File: config.mk
export PLATFORM = asap7
export DESIGN_NAME = ece429_mem_boot_arbiter
export DESIGN_NICKNAME = d
export VERILOG_FILES = /design/src/rtl/ece429_pkg.sv /design/src/rtl/ece429_burst_gen.sv /design/src/rtl/ece429_mem_boot_arbiter.sv
export SDC_FILE = /design/constraint.sdc
export NUM_CORES = 1
export LEC_CHECK = 0
export BUFFER_PORTS_ARGS = -buffer_cell BUFx2_ASAP7_75t_R
export CAP_MARGIN = 5
export CORE_MARGIN = 1
export CORE_UTILIZATION = 55
export CORNER = TC
export CTS_CLUSTER_DIAMETER = 20
export DETAILED_ROUTE_END_ITERATION = 10
export GPL_TIMING_DRIVEN = 0
export HOLD_SLACK_MARGIN = 2.0
export PLACE_DENSITY = 0.87
export SLEW_MARGIN = 10
export SYNTH_ARGS = -nofsm -noshare
export SYNTH_HDL_FRONTEND = slang
export SYNTH_HIERARCHICAL = 1
export SYNTH_MINIMUM_KEEP_SIZE = 0
export SYNTH_SLANG_ARGS = --single-unit
File: constraint.sdc
# times in ps, capacitances in fF
create_clock -name clock -period 1060 [get_ports clock]
set_clock_uncertainty 15 [all_clocks]
set_input_delay 106 -clock clock [delete_from_list [all_inputs] [get_ports clock]]
set_output_delay 106 -clock clock [all_outputs]
set_load 10 [all_outputs]
File: src/rtl/ece429_pkg.sv
// Shared definitions for the ECE429 memory boot arbiter.
// Holds the arbiter state encoding, memory access-size codes, the
// fetch-size to beat-count mapping, read/write codes and the word stride.
package ece429_pkg;

  typedef enum logic [2:0] {
    ST_IDLE  = 3'd0,
    ST_START = 3'd1,
    ST_LOAD  = 3'd2,
    ST_READY = 3'd3,
    ST_BURST = 3'd4,
    ST_ERROR = 3'd5
  } state_t;

  // Memory access-size code used for word reads.
  localparam logic [1:0] ACCESS_WORD = 2'b00;

  // Fetch burst-size codes.
  localparam logic [1:0] SIZE_1W  = 2'b00;
  localparam logic [1:0] SIZE_4W  = 2'b01;
  localparam logic [1:0] SIZE_8W  = 2'b10;
  localparam logic [1:0] SIZE_16W = 2'b11;

  localparam logic MEM_WRITE = 1'b1;
  localparam logic MEM_READ  = 1'b0;

  localparam logic [31:0] WORD_STRIDE = 32'd4;

  function automatic logic [4:0] size_to_beats(input logic [1:0] size);
    logic [4:0] beats;
    case (size)
      SIZE_1W:  beats = 5'd1;
      SIZE_4W:  beats = 5'd4;
      SIZE_8W:  beats = 5'd8;
      default:  beats = 5'd16;
    endcase
    return beats;
  endfunction

endpackage

File: src/rtl/ece429_burst_gen.sv
// Burst address generator and read-return pipeline.
// Ports:
//   clock, reset      - clock and asynchronous active-high reset
//   start             - issue beat 0 of a new burst at start_addr this cycle
//   start_addr        - word-aligned base address of the burst
//   start_beats       - total number of beats in the burst (1..16)
//   step              - issue the next beat of the current burst this cycle
//   beat_addr         - address of the beat issued this cycle (0 if none)
//   beat_last         - the beat issued this cycle is the final one
//   rvalid, rlast     - issued beats delayed by READ_LATENCY cycles
module ece429_burst_gen
  import ece429_pkg::*;
#(
  parameter int READ_LATENCY = 1
) (
  input  logic        clock,
  input  logic        reset,
  input  logic        start,
  input  logic [31:0] start_addr,
  input  logic [4:0]  start_beats,
  input  logic        step,
  output logic [31:0] beat_addr,
  output logic        beat_last,
  output logic        rvalid,
  output logic        rlast
);

  logic [31:0]             addr_q, addr_d;
  logic [4:0]              remain_q, remain_d;
  logic [READ_LATENCY-1:0] vld_q, vld_d;
  logic [READ_LATENCY-1:0] last_q, last_d;
  logic                    issue;

  assign issue = start | step;

  // remain_q counts beats still to be issued after the last one sent.
  always_comb begin
    beat_addr = '0;
    beat_last = 1'b0;
    addr_d    = addr_q;
    remain_d  = remain_q;
    if (start) begin
      beat_addr = start_addr;
      beat_last = (start_beats == 5'd1);
      addr_d    = start_addr;
      remain_d  = start_beats - 5'd1;
    end else if (step) begin
      // 32-bit add wraps 0xFFFFFFFC to 0x00000000 naturally.
      beat_addr = addr_q + WORD_STRIDE;
      beat_last = (remain_q == 5'd1);
      addr_d    = addr_q + WORD_STRIDE;
      remain_d  = remain_q - 5'd1;
    end
  end

  always_comb begin
    vld_d     = '0;
    last_d    = '0;
    vld_d[0]  = issue;
    last_d[0] = issue & beat_last;
    for (int i = 1; i < READ_LATENCY; i++) begin
      vld_d[i]  = vld_q[i-1];
      last_d[i] = last_q[i-1];
    end
  end

  always_ff @(posedge clock or posedge reset) begin
    if (reset) begin
      addr_q   <= '0;
      remain_q <= '0;
      vld_q    <= '0;
      last_q   <= '0;
    end else begin
      addr_q   <= addr_d;
      remain_q <= remain_d;
      vld_q    <= vld_d;
      last_q   <= last_d;
    end
  end

  assign rvalid = vld_q[READ_LATENCY-1];
  assign rlast  = last_q[READ_LATENCY-1];

endmodule

File: src/rtl/ece429_mem_boot_arbiter.sv
// Owner of the single ECE429 memory port. Sequences the boot load through
// the SREC parser, then serves word/burst fetch requests.
// Ports:
//   clock, reset                    - clock, asynchronous active-high reset
//   boot_start                      - pulse that starts the boot load
//   parse_enable                    - one-cycle enable pulse to the parser
//   parse_addr/data/access_size     - parser write request (routed in LOAD)
//   parse_done, parse_error         - parser completion status
//   fetch_req/addr/size, fetch_gnt  - fetch request handshake
//   fetch_rdata/rvalid/rlast        - fetch read return
//   mem_address/datain/access_size/r_w, mem_dataout - memory port
//   boot_done, boot_error           - sticky boot status
module ece429_mem_boot_arbiter
  import ece429_pkg::*;
#(
  parameter int unsigned LOAD_TIMEOUT = 32'd1000000,
  parameter int          READ_LATENCY = 1
) (
  input  logic        clock,
  input  logic        reset,
  input  logic        boot_start,
  output logic        parse_enable,
  input  logic [31:0] parse_addr,
  input  logic [31:0] parse_data,
  input  logic [1:0]  parse_access_size,
  input  logic        parse_done,
  input  logic        parse_error,
  input  logic        fetch_req,
  input  logic [31:0] fetch_addr,
  input  logic [1:0]  fetch_size,
  output logic        fetch_gnt,
  output logic [31:0] fetch_rdata,
  output logic        fetch_rvalid,
  output logic        fetch_rlast,
  output logic [31:0] mem_address,
  output logic [31:0] mem_datain,
  output logic [1:0]  mem_access_size,
  output logic        mem_r_w,
  input  logic [31:0] mem_dataout,
  output logic        boot_done,
  output logic        boot_error
);

  state_t      state_q, state_d;
  logic [31:0] timeout_q, timeout_d;
  logic        done_q, done_d;
  logic        err_q, err_d;

  logic        burst_start;
  logic        burst_step;
  logic [4:0]  req_beats;
  logic [31:0] req_addr;
  logic [31:0] beat_addr;
  logic        beat_last;
  logic        rvalid;
  logic        rlast;

  assign req_beats   = size_to_beats(fetch_size);
  assign req_addr    = fetch_addr & ~32'h3;
  assign burst_start = (state_q == ST_READY) && fetch_req;
  assign burst_step  = (state_q == ST_BURST);

  ece429_burst_gen #(
    .READ_LATENCY(READ_LATENCY)
  ) u_burst_gen (
    .clock       (clock),
    .reset       (reset),
    .start       (burst_start),
    .start_addr  (req_addr),
    .start_beats (req_beats),
    .step        (burst_step),
    .beat_addr   (beat_addr),
    .beat_last   (beat_last),
    .rvalid      (rvalid),
    .rlast       (rlast)
  );

  always_comb begin
    state_d         = state_q;
    timeout_d       = timeout_q;
    done_d          = done_q;
    err_d           = err_q;
    parse_enable    = 1'b0;
    fetch_gnt       = 1'b0;
    mem_address     = '0;
    mem_datain      = '0;
    mem_access_size = ACCESS_WORD;
    mem_r_w         = MEM_READ;

    case (state_q)
      ST_IDLE: begin
        if (boot_start) state_d = ST_START;
      end
      ST_START: begin
        parse_enable = 1'b1;
        timeout_d    = '0;
        state_d      = ST_LOAD;
      end
      ST_LOAD: begin
        mem_address     = parse_addr;
        mem_datain      = parse_data;
        mem_access_size = parse_access_size;
        mem_r_w         = MEM_WRITE;
        timeout_d       = timeout_q + 32'd1;
        // Error has priority over done; timeout only when neither arrives.
        if (parse_error) begin
          err_d   = 1'b1;
          state_d = ST_ERROR;
        end else if (parse_done) begin
          done_d  = 1'b1;
          state_d = ST_READY;
        end else if ((LOAD_TIMEOUT != 0) && (timeout_d == LOAD_TIMEOUT)) begin
          err_d   = 1'b1;
          state_d = ST_ERROR;
        end
      end
      ST_READY: begin
        if (fetch_req) begin
          fetch_gnt   = 1'b1;
          mem_address = beat_addr;
          if (req_beats > 5'd1) state_d = ST_BURST;
        end
      end
      ST_BURST: begin
        mem_address = beat_addr;
        if (beat_last) state_d = ST_READY;
      end
      ST_ERROR: begin
        state_d = ST_ERROR;
      end
      default: begin
        state_d = ST_IDLE;
      end
    endcase
  end

  always_ff @(posedge clock or posedge reset) begin
    if (reset) begin
      state_q   <= ST_IDLE;
      timeout_q <= '0;
      done_q    <= 1'b0;
      err_q     <= 1'b0;
    end else begin
      state_q   <= state_d;
      timeout_q <= timeout_d;
      done_q    <= done_d;
      err_q     <= err_d;
    end
  end

  assign fetch_rvalid = rvalid;
  assign fetch_rlast  = rlast;
  assign fetch_rdata  = rvalid ? mem_dataout : '0;
  assign boot_done    = done_q;
  assign boot_error   = err_q;

endmodule

==> Word level (Yosys, flattened, before mapping) <==
Index checks and enable logic that the tools add are counted.
W data, S select, Z words.
{ "word_totals": {"ff_bits": 76, "elab_cells": 71, "input_bits": 138} }
{ "classes": {"n_bitwise": 3, "add_sub_neg": 4, "eq_ne": 16, "muxes": 30, "magnitude_cmp": 1, "reduce_logical": 9} }
{ "op_table": {"columns": ["op", "count"], "rows": [
  ["$mux W32", 7],
  ["$pmux W32 S3", 1],
  ["$pmux W32 S2", 1],
  ["$add A32 B1 Y32 const B", 1],
  ["$add A32 B3 Y32 const B", 1],
  ["$eq A32 B20 Y1 const B", 1],
  ["$mux W3", 7],
  ["$pmux W3 S6", 1],
  ["$pmux W5 S3", 1],
  ["$eq A5 B1 Y1 const B", 2],
  ["$mux W5", 2],
  ["$sub A5 B1 Y5 const B", 2],
  ["$mux W1", 9],
  ["$eq A3 B2 Y1 const B", 2],
  ["$eq A3 B3 Y1 const B", 2],
  ["$ne A2 B2 Y1 const B", 3],
  ["$reduce_and A3 Y1", 2],
  ["$reduce_bool A2 Y1", 3],
  ["$gt A5 B1 Y1 const B", 1],
  ["$reduce_and A5 Y1", 1],
  ["$ne A2 B1 Y1 const B", 2],
  ["$ne A4 B4 Y1 const B", 1],
  ["$eq A3 B1 Y1 const B", 1],
  ["$logic_not A3 Y1", 1],
  ["8 further kinds", 8]
]} }

==> Logic depth before layout (Yosys ltp) <==
Gate-level depths: netlist of run 1.
{ "logic_depth": {"ltp_word": 6, "mapped_depth": 13, "ltp_nobuf": 11} }

==> By module <==
The synthesis of run 1 kept the hierarchy.
{ "by_module_without_submodules": {"columns": ["module", "instances", "cells_each", "area_each_um2"], "rows": [
  ["ece429_mem_boot_arbiter", 1, 379, 47.356],
  ["ece429_burst_gen", 1, 275, 38.025]
]} }

==> Worst setup path before layout of run 1 <==
No wires, ideal clock.
{ "synth_path": {"kind": "register to output", "start": "register state_q[1]", "end": "output mem_address[18]", "required_ps": 939.0, "n_path_buf": 3, "path_stages_with_launch": 11, "path_slack_ps": 519.0, "arrival_ps": 420.0, "cell_sequence": "DFFASRHQNx1 INVx1 AND3x1 AND2x2 INVx1 AND2x2 BUFx2 BUFx2 BUFx2 AO22x1 AO22x1"} }
{ "synth_via": {"elab_chain_len": 5, "elab_cells_between_ends": 8} }
{ "synth_rtl": {"columns": ["item", "line", "source"], "rows": [
  ["start: declaration", "ece429_mem_boot_arbiter.sv:44", "state_t state_q, state_d;"],
  ["start signal: assignment", "ece429_mem_boot_arbiter.sv:144", "state_q <= state_d;"],
  ["$eq A3 B3 Y1 / $eq A3 B2 Y1 (equally long branches)", "ece429_mem_boot_arbiter.sv:61, ece429_mem_boot_arbiter.sv:60", null],
  ["$mux W32 / $logic_and A1 B1 Y1 (equally long branches)", "ece429_burst_gen.sv:47, ece429_mem_boot_arbiter.sv:60", null],
  ["$mux W32 *", "ece429_burst_gen.sv:42", "if (start) begin"],
  ["via beat_addr[18]", "ece429_mem_boot_arbiter.sv:53", "logic [31:0] beat_addr;"],
  ["$mux W32", "ece429_mem_boot_arbiter.sv:118", "if (fetch_req) begin"],
  ["$pmux W32 S3 *", "ece429_mem_boot_arbiter.sv:90", "case (state_q)"],
  ["end: declaration", "ece429_mem_boot_arbiter.sv:35", "output logic [31:0] mem_address,"]
]} }
The timed path passes the listed nets; every way through them passes the cells marked *.

==> Final worst setup path of run 1 <==
{ "layout_path": {"start": "register state_q[1]", "end": "output mem_address[19]"} }
Same word-level chain as after synthesis.

==> summary.txt, run 1 <==
Run status
  – Status: completed

Final layout
  – Area growth, synth to finish: 30.2%
  – Ant diodes: 0
  – Commonest non-fill, non-tap cell in the layout: BUFx2
  – Fin nets: 1123
  – Leading cell types in the layout, fill and taps excluded: 296 x BUFx2, 85 x AND2x2, 76 x DFFASRHQNx1, 76 x TIEHIx1, 55 x INVx1
  – Post-route cell area: 111 um^2
  – Share of layout cells above drive strength 1: 0.488
  – Fillers: 834

Routing
  – DR iter-0 viols: 166
  – DRC viols: 0
  – DR vias: 7679
  – Routed wl M4: 307 um
  – M3 routed WL: 1010 um
  – Vias per cell: 7.11
  – DRT M2 WL: 717 um
  – Detail Route Antenna Nets: 0
  – WL/cell: 2.02 um
  – Post-Route WL: 2180 um
  – TritonRoute pass-1 iters: 3

Critical path
  – Top delay family on crit path: buffers and inverters
  – Arr. time, crit path: 506 ps
  – R2R Setup Slk: 558 ps
  – Crit Path Max Fanout: 10
  – Launch point of the worst reg-to-reg path: timeout_q[0]
  – Most common cell on crit path: BUFx2
  – Reg2reg end: state_q[1]
  – Slowest cell on crit path: DFFASRHQNx1
  – CP required: 939 ps
  – Nature of the critical path endpoint: primary output
  – Highest cell delay on the worst timing path: 86 ps
  – Crit Path Category: reg -> out
  – Critical path cell sequence: INVx1 > AND3x1 > AND2x2 > INVx1 > AND2x2 > BUFx2 > BUFx2 > BUFx2 > AO22x1 > AO22x1 > BUFx2
  – Cells on worst reg2reg path: 10
  – Worst path bufs/invs: 6
  – CP startpoint kind: register

Timing
  – Final Hold Fails: 0
  – Final setup viols: 0
  – Total negative slack: 0 ps
  – Max Slew Vio Count: 0
  – Worst slew pin tran: 168 ps
  – RSZ-0062 raised after global routing: no
  – Max Fclk: 1590 MHz
  – Final period utilization: 0.592
  – Post-layout min period: 627 ps
  – Rel. slew slack: 0.474
  – Hold Worst Slack: 38.7 ps

Clock network
  – CTS hold repair buffers: 0
  – Root buffer cell: BUFx4
  – Clock transition at path regs: 23 ps
  – CTS buffer count: 9
  – Setup bufs post-CTS: 0
  – TritonCTS clock tree: built
  – Max clock buf depth: 2
  – Worst skew pair latency: 64 ps
  – Clk sinks: 76
  – Resize count post-CTS: 0
  – H-tree levels: 3

Floorplanning
  – Core Footprint: 151 um^2
  – Ports: 243
  – Initial core utilization: 0.566
  – Die area: 209 um^2
  – Die H: 14.5 um
  – Row cnt: 45
  – Die width: 14.5 um

Place
  – Hpwl dp: 1750 um
  – Post-DP Area: 109 um^2
  – Port Buf Inserts: 240
  – GP Congestion: 0.593

Global routing
  – Largest net degree at the start of global routing: 38
  – Grt ovf: 0
  – GRT Util Overall: 0.125
  – First-pass GRT wire length: 3410 um
  – Vias in the first global route: 7004

Pwr
  – Total power draw: 0.541 mW
  – Leak: 92.8 nW
  – PD cells: 4870 nW/um^2
  – Peak VDD IR: 1.36 mV

Synthesis
  – Cell count after synthesis: 654
  – Post-synthesis sequential area ratio: 0.337
  – YS warnings: 33
  – Syn avg cell area: 0.131 um^2
  – Post-synth cell types: 38
  – Mapped Area: 85.4 um^2
  – Register bit total from synthesis: 76

Worst hold path
  – Min-Delay Path Class: in -> async

Flow run
  – Maxcap violations: 0
-- flip-flops by register name, summed over array words and instances, names as in the netlist --
signal                flops
timeout_q                32
u_burst_gen/addr_q       32
u_burst_gen/remain_q      5
state_q                   3
boot_done                 1
boot_error                1
u_burst_gen/rlast         1
u_burst_gen/rvalid        1
-- synth_stat cells --
master | number | area share
OR2x2 | 20 | 0.020
OAI21x1 | 35 | 0.048
OA21x2 | 17 | 0.020
AO32x1 | 13 | 0.018
NOR2x1 | 20 | 0.020
OR5x1 | 6 | 0.0082
OA221x2 | 1 | 0.0027
AO22x1 | 46 | 0.071
AND5x1 | 2 | 0.0027
XNOR2x2 | 16 | 0.030
NOR3x1 | 1 | 0.0019
TIELOx1 | 1 | 0.00051
AND3x1 | 16 | 0.016
AO211x2 | 2 | 0.0055
AO31x2 | 3 | 0.0082
XOR2x2 | 10 | 0.019
TIEHIx1 | 2 | 0.0010
AOI22x1 | 1 | 0.0017
NAND3x1 | 1 | 0.0019
AOI21x1 | 3 | 0.0041
AO222x2 | 3 | 0.0061
OR4x1 | 22 | 0.026
OAI22x1 | 9 | 0.015
XNOR2x1 | 2 | 0.0041
AO221x1 | 8 | 0.014
NAND2x1 | 18 | 0.018
INVx1 | 57 | 0.029
OR3x1 | 35 | 0.036
AO22x2 | 4 | 0.0068
BUFx3 | 2 | 0.0020
AND4x1 | 5 | 0.0060
BUFx6f | 2 | 0.0034
OA31x2 | 1 | 0.0026
OA211x2 | 5 | 0.0068
AO21x1 | 51 | 0.052
AND2x2 | 85 | 0.087
DFFASRHQNx1 | 76 | 0.34
BUFx2 | 53 | 0.045
-- area by class of cell --
cell class	instances	area, um^2	share of cell area
inverters	57	2.52	0.0227
repair buffers	241	17.8	0.160
plain buffers	57	4.33	0.0390
tie cells	82	3.59	0.0323
multi-input cells	461	49.6	0.446
flip-flops and latches	76	28.8	0.259
well taps	90	2.62	0.0236
clock buffers	16	1.87	0.0168
-- report_power, final --
group          switching (mW)  total [mW]  internal, mW  leakage [nW]
Clock                  0.0285      0.0598        0.0313          2.30
Combinational           0.228       0.360         0.132          78.7
Sequential             0.0240       0.121        0.0972          11.8
-- worst register-to-register path, stage by stage (launching register included) --
cell	delay, ps
DFFASRHQNx1	83
OR4x1	56
OR5x1	62
BUFx6f	29
OR4x1	57
OR2x2	36
XNOR2x2	31
AND4x1	34
AO31x2	29
OA211x2	30
AO211x2	24
-- through the flow --
stage / std cells / setup slack, ps / utilization
3_3_place_gp: 1063 / 511 / 0.722
5_1_grt: 1080 / 414 / 0.737
3_5_place_dp: 1064 / 512 / 0.724
4_1_cts: 1080 / 438 / 0.737
2_1_floorplan: 733 / 519 / -
6_report: 1080 / 433 / 0.737
-- metal layers --
metal  vias to the layer above  track usage  share of wire
M4                         143       0.0343           0.14
M5                           0       0.0556          0.064
M6                           0            0              0
M1                        2882            -              -
M2                        4011        0.280           0.33
M7                           -            0              0
M3                         643        0.244           0.47
-- how the worst max path moves through the flow --
stage	cells after the start	start	endpoint
2_1_floorplan	10	state_q[1]	mem_address[18]
3_3_place_gp	11	state_q[1]	mem_address[19]
3_5_place_dp	11	state_q[1]	mem_address[19]
4_1_cts	11	state_q[1]	mem_address[19]
5_1_grt	11	state_q[1]	mem_address[19]
6_report	11	state_q[1]	mem_address[19]
-- kinds of logic after synthesis --
| logic type | Yosys count | synth area share |
|---|---|---|
| simple gates | 231 | 0.246 |
| compound gates | 202 | 0.282 |
| buf+inv | 114 | 0.0799 |
| flops | 76 | 0.337 |
| xor+xnor | 28 | 0.0529 |
| other cells | 3 | 0.00154 |
Note: power is estimated with default switching activity, not from simulation.
==> run 2, diff against run 1 <==
- ABC_AREA: not set -> 1
- CORE_UTILIZATION: 55 -> 54
- PLACE_DENSITY: 0.87 -> 0.83
- clock period: 1060 -> 580 ps (I/O delays scaled with it)
==> summary.txt, run 2 <==
Timing
  – Rel. slew slack: 0.595
  – Max Slew Vio Count: 0
  – Hold Worst Slack: 9.26 ps
  – PnR worst setup slack: 15.0 ps
  – Final Hold Fails: 0
  – Post-layout min period: 565 ps
  – Final period utilization: 0.974
  – Total negative slack: 0 ps
  – Max Fclk: 1770 MHz
  – Worst slew pin tran: 130 ps
  – Final setup viols: 0

Routing
  – DRC viols: 0
  – Vias per cell: 7.01
  – M3 routed WL: 1370 um
  – TritonRoute pass-1 iters: 4
  – DR vias: 9326
  – DRT M2 WL: 898 um
  – WL/cell: 2.08 um
  – Post-Route WL: 2770 um
  – DR iter-0 viols: 216
  – Detail Route Antenna Nets: 0
  – Routed wl M4: 319 um

Final layout
  – Leading cell types in the layout, fill and taps excluded: 283 x BUFx2, 130 x NAND2x1, 119 x NOR2x1
  – Ant diodes: 0
  – Commonest non-fill, non-tap cell in the layout: BUFx2
  – Share of layout cells above drive strength 1: 0.370
  – Area growth, synth to finish: 25.8%
  – Fin nets: 1361
  – Top Registers: timeout_q: 32 flops, u_burst_gen/addr_q: 32 flops, u_burst_gen/remain_q: 5 flops

Pwr
  – Combinational share of power: 0.683
  – Clk pwr share: 0.092
  – Peak VDD IR: 2.57 mV
  – Switching pwr: 0.604 mW
  – PD cells: 8130 nW/um^2
  – Total power draw: 1.06 mW
  – Flop pwr share: 0.225
  – Switching share of power: 0.569
  – Int Power: 0.457 mW
  – Leak: 103 nW

Synthesis
  – Ys async rst share: 1.00
  – Cell count after synthesis: 883
  – Synth top cells by count: 130 x NAND2x1, 121 x NOR2x1, 112 x INVx1
  – Top post-synthesis cells by area: DFFASRHQNx1 28%, NAND2x1 11%, NOR2x1 10%
  – Most used flip-flop cell after synthesis: DFFASRHQNx1
  – Register bit total from synthesis: 76
  – Mapped Area: 104 um^2
  – Post-synthesis sequential area ratio: 0.278
  – Syn avg cell area: 0.118 um^2
  – Post-synth cell types: 38
  – Area leader, netlist: DFFASRHQNx1
  – Count leader, synth: NAND2x1
  – Post-synth top area share: 0.278
  – YS warnings: 33

Floorplanning
  – Row cnt: 51
  – Ports: 243
  – Initial core utilization: 0.545
  – Die width: 15.9 um
  – Core Footprint: 190 um^2
  – Die H: 15.9 um
  – Die area: 252 um^2

Global routing
  – First-pass GRT wire length: 4210 um
  – Grt ovf: 0
  – Vias in the first global route: 8592
  – Largest net degree at the start of global routing: 21
  – GRT Util Overall: 0.131

Worst hold path
  – Min-Delay Path Class: in -> reg

Critical path
  – Crit Path Category: reg -> out
  – CP startpoint kind: register
  – Nature of the critical path endpoint: primary output
  – Crit Path Max Fanout: 10
  – CP required: 507 ps
  – Arr. time, crit path: 492 ps

Place
  – GP Congestion: 0.639
  – Hpwl dp: 2250 um
  – Port Buf Inserts: 240
  – Pre-CTS WS: 11.0 ps

Flow run
  – Maxcap violations: 0

Clock network
  – Worst skew pair latency: 66 ps
  – Max clock buf depth: 2
  – Clock transition at path regs: 22 ps
  – TritonCTS clock tree: built
  – H-tree levels: 3
  – CTS buffer count: 9
  – Root buffer cell: BUFx4
  – Clk sinks: 76

Run status
  – Status: completed
## run 2: cell count changes after synthesis, sizes merged, moves of 33 or more
| cell | before | now |
|---|---|---|
| AO22 | 50 | 2 |
| AO32 | 13 | 58 |
| AOI21 | 3 | 36 |
| INV | 57 | 114 |
| NAND2 | 18 | 144 |
| NOR2 | 20 | 136 |
## run 2: cell type report
class | count | area [um^2]
multi-input combinational | 648 | 66.7
fill | 1064 | 59.8
timing repair buffer | 251 | 18.7
sequential | 76 | 28.8
buffer | 42 | 3.28
tie | 81 | 3.54
clock inverter | 4 | 0.292
tap | 102 | 2.97
inverter | 114 | 5.04
clock buffer | 12 | 1.24
## run 2: logic make-up (layout without fill, tap and decap cells)
family / count (synthesis) / count (layout) / share of synthesized area
compound gates: 200 / 200 / 0.222
other cells: 3 / 81 / 0.00126
flops: 76 / 76 / 0.278
simple gates: 440 / 440 / 0.408
buf+inv: 156 / 423 / 0.0797
xor+xnor: 8 / 8 / 0.0124
## run 2: metrics by stage
stage | cells | area (um^2) | util
final | 1330 | 131 | 0.686
after global routing | 1330 | 131 | 0.686
after CTS | 1328 | 130 | 0.685
after detailed placement | 1305 | 128 | 0.674
after global placement | 1303 | 128 | 0.671
after floorplan | 961 | 107 | -
## run 2: final timing paths
path | cells after the start | from | slack, ps | to
worst min register to register | 1 | boot_done | 40 | boot_done
worst max register to register | 14 | state_q[2] | 91 | state_q[1]
max in group asynchronous | 4 | reset | 459 | u_burst_gen/rlast
worst max-delay path | 12 | state_q[2] | 15 | mem_address[26]
min in group asynchronous | 3 | reset | 11 | timeout_q[6]
worst min-delay path | 3 | parse_done | 9 | boot_error
## run 2: routing by layer
layer  vias up  track usage  part of all wire
M7           -            0                 0
M3         767        0.275              0.50
M1        3518            -                 -
M2        4840        0.289              0.32
M6           0            0                 0
M4         201       0.0281              0.12
M5           0       0.0479             0.065
## run 2: power by group through the flow
stage,Sequential [mW],Combinational [mW],Clock (mW)
finish,0.239,0.724,0.0978
global route,0.242,0.745,0.103
CTS,0.239,0.719,0.0977
detailed placement,0.243,0.713,0
global placement,0.242,0.706,0
floorplan,0.237,0.576,0
## run 2: repair_timing
action                                  CTS  global route
hold buffers                              6             0
hold endpoints to repair                 42             0
setup buffers                             1             2
gates resized for setup                   3             1
pin swaps                                 0             1
endpoints found under the setup margin   32            17
## run 2: worst max-delay path, stage by stage, from the launching register on
cell and delay (ps):
DFFASRHQNx1 65, INVx1 34, NOR2x2 28, BUFx3 35, AND3x1 24, BUFx3 30
BUFx2 39, BUFx2 40, AND2x2 30, AOI21x1 17, INVx1 14, AO32x1 31
BUFx2 36
==> run 3, diff against run 2 <==
- REMOVE_ABC_BUFFERS: not set -> 1
==> summary.txt, run 3 (same netlist as run 2, synthesis figures left out) <==
Run status
  – Status: completed

Timing
  – Final Hold Fails: 0
  – Hold Worst Slack: 7.31 ps
  – Max Slew Vio Count: 0
  – RSZ-0062 raised after global routing: no
  – Rel. slew slack: 0.431
  – Final setup viols: 0
  – Max Fclk: 1800 MHz
  – Post-layout min period: 557 ps
  – Total negative slack: 0 ps
  – Final period utilization: 0.959
  – Worst slew pin tran: 182 ps

Clock network
  – Max clock buf depth: 2
  – CTS buffer count: 9
  – Clock transition at path regs: 23 ps
  – Worst skew pair latency: 64 ps
  – Root buffer cell: BUFx4
  – Clk sinks: 76
  – TritonCTS clock tree: built
  – H-tree levels: 3

Floorplanning
  – Row cnt: 51
  – Die H: 15.9 um
  – Core Footprint: 190 um^2
  – Die width: 15.9 um
  – Die area: 252 um^2
  – Ports: 243
  – Initial core utilization: 0.545

Routing
  – TritonRoute pass-1 iters: 4
  – DRC viols: 0
  – WL/cell: 1.95 um
  – DR vias: 8897
  – Post-Route WL: 2530 um
  – DR iter-0 viols: 175
  – Vias per cell: 6.86
  – Detail Route Antenna Nets: 0

Critical path
  – Nature of the critical path endpoint: primary output
  – Crit Path Category: reg -> out
  – Crit Path Max Fanout: 18
  – Arr. time, crit path: 484 ps
  – CP startpoint kind: register
  – CP required: 507 ps

Final layout
  – Final std cells w/o fill: 1296
  – Reg area: 28.8 um^2
  – Commonest non-fill, non-tap cell in the layout: BUFx2
  – Leading cell types in the layout, fill and taps excluded: 248 x BUFx2, 130 x NAND2x1, 119 x NOR2x1
  – Share of layout cells above drive strength 1: 0.353
  – Multi-input gate area: 66.8 um^2
  – Ant diodes: 0
  – Fillers: 1060
  – Area growth, synth to finish: 24.4%
  – Post-route cell area: 129 um^2
  – Top Registers: timeout_q: 32 flops, u_burst_gen/addr_q: 32 flops, u_burst_gen/remain_q: 5 flops
  – Fin nets: 1329

Place
  – Post-DP Area: 127 um^2
  – Port Buf Inserts: 240
  – GP Congestion: 0.582
  – Hpwl dp: 2050 um
  – Inst Count DP: 1273

Global routing
  – First-pass GRT wire length: 3880 um
  – Grt ovf: 0
  – GRT Util Overall: 0.119
  – Vias in the first global route: 8102
  – Largest net degree at the start of global routing: 34

Pwr
  – Leak: 102 nW
  – Peak VDD IR: 2.63 mV
  – PD cells: 8060 nW/um^2

Worst hold path
  – Min-Delay Path Class: in -> reg

Flow run
  – Maxcap violations: 0
run 3: cell types whose count changed in the layout (fill, tap and decap cells not counted):
cell	change
INVx1	-1
BUFx2	-35
BUFx16f	+1
INVx3	-3
BUFx12f	-1
INVx2	-1
AND3x4	+1
BUFx10	+3
INVx4	+2
AND3x1	-1
BUFx3	-5
BUFx6f	+6
run 3: metrics by stage:
| stage | total power [mW] | worst slack, ps | utilization |
|---|---|---|---|
| finish | 1.04 | 23.5 | 0.678 |
| global route | 1.07 | 9.01 | 0.678 |
| CTS | 1.04 | 12.7 | 0.677 |
| detailed placement | 0.938 | -70.8 | 0.665 |
| global placement | 0.911 | -429 | 0.654 |
| floorplan | 0.780 | -318 | - |
run 3: area by class of cell:
cell class              count  share of cell area
clock buffers              13              0.0112
clock inverters             1            0.000678
inverters                 114              0.0395
multi-input cells         648               0.517
flip-flops and latches     76               0.223
well taps                 102              0.0230
tie cells                  81              0.0274
repair buffers            261               0.158
run 3: where the power goes:
part	switching, mW	leakage, nW	total (mW)	internal [mW]
clock	0.0517	1.86	0.0967	0.0450
sequential	0.0619	11.9	0.243	0.181
combinational	0.471	87.7	0.701	0.230
run 3: worst paths after layout:
check / from / end / slack, ps / cells after the start
max: state_q[2] / mem_address[30] / 23 / 10
max reg2reg: state_q[2] / state_q[1] / 115 / 11
min reg2reg: boot_done / boot_done / 40 / 1
min: parse_done / boot_error / 7 / 3
max in group asynchronous: reset / u_burst_gen/addr_q[16] / 466 / 4
min in group asynchronous: reset / u_burst_gen/addr_q[4] / 13 / 3
run 3: what timing repair did:
| action | in CTS | in global routing |
|---|---|---|
| cloned | 0 | 0 |
| hold buffers | 4 | 2 |
| setup endpoints to repair | 32 | 13 |
| gates resized for setup | 7 | 1 |
| endpoints found under the hold margin | 36 | 2 |
| setup buffers | 3 | 0 |
| pin swaps | 1 | 0 |
run 3: worst max-delay path: stages, from the launching register on:
cell	delay [ps]
DFFASRHQNx1	84
INVx1	40
AND3x1	78
INVx1	31
NOR2x2	20
BUFx3	39
OA21x2	31
AOI21x1	13
INVx1	13
AO32x1	25
BUFx2	39
run 3: per-layer routing:
layer	global-route usage	routed length [um]	vias up
M1	-	-	3452
M2	0.276	902	4699
M3	0.237	1190	654
M4	0.0386	342	92
M5	0.0309	92	0
M6	0	0	0
M7	0	0	-
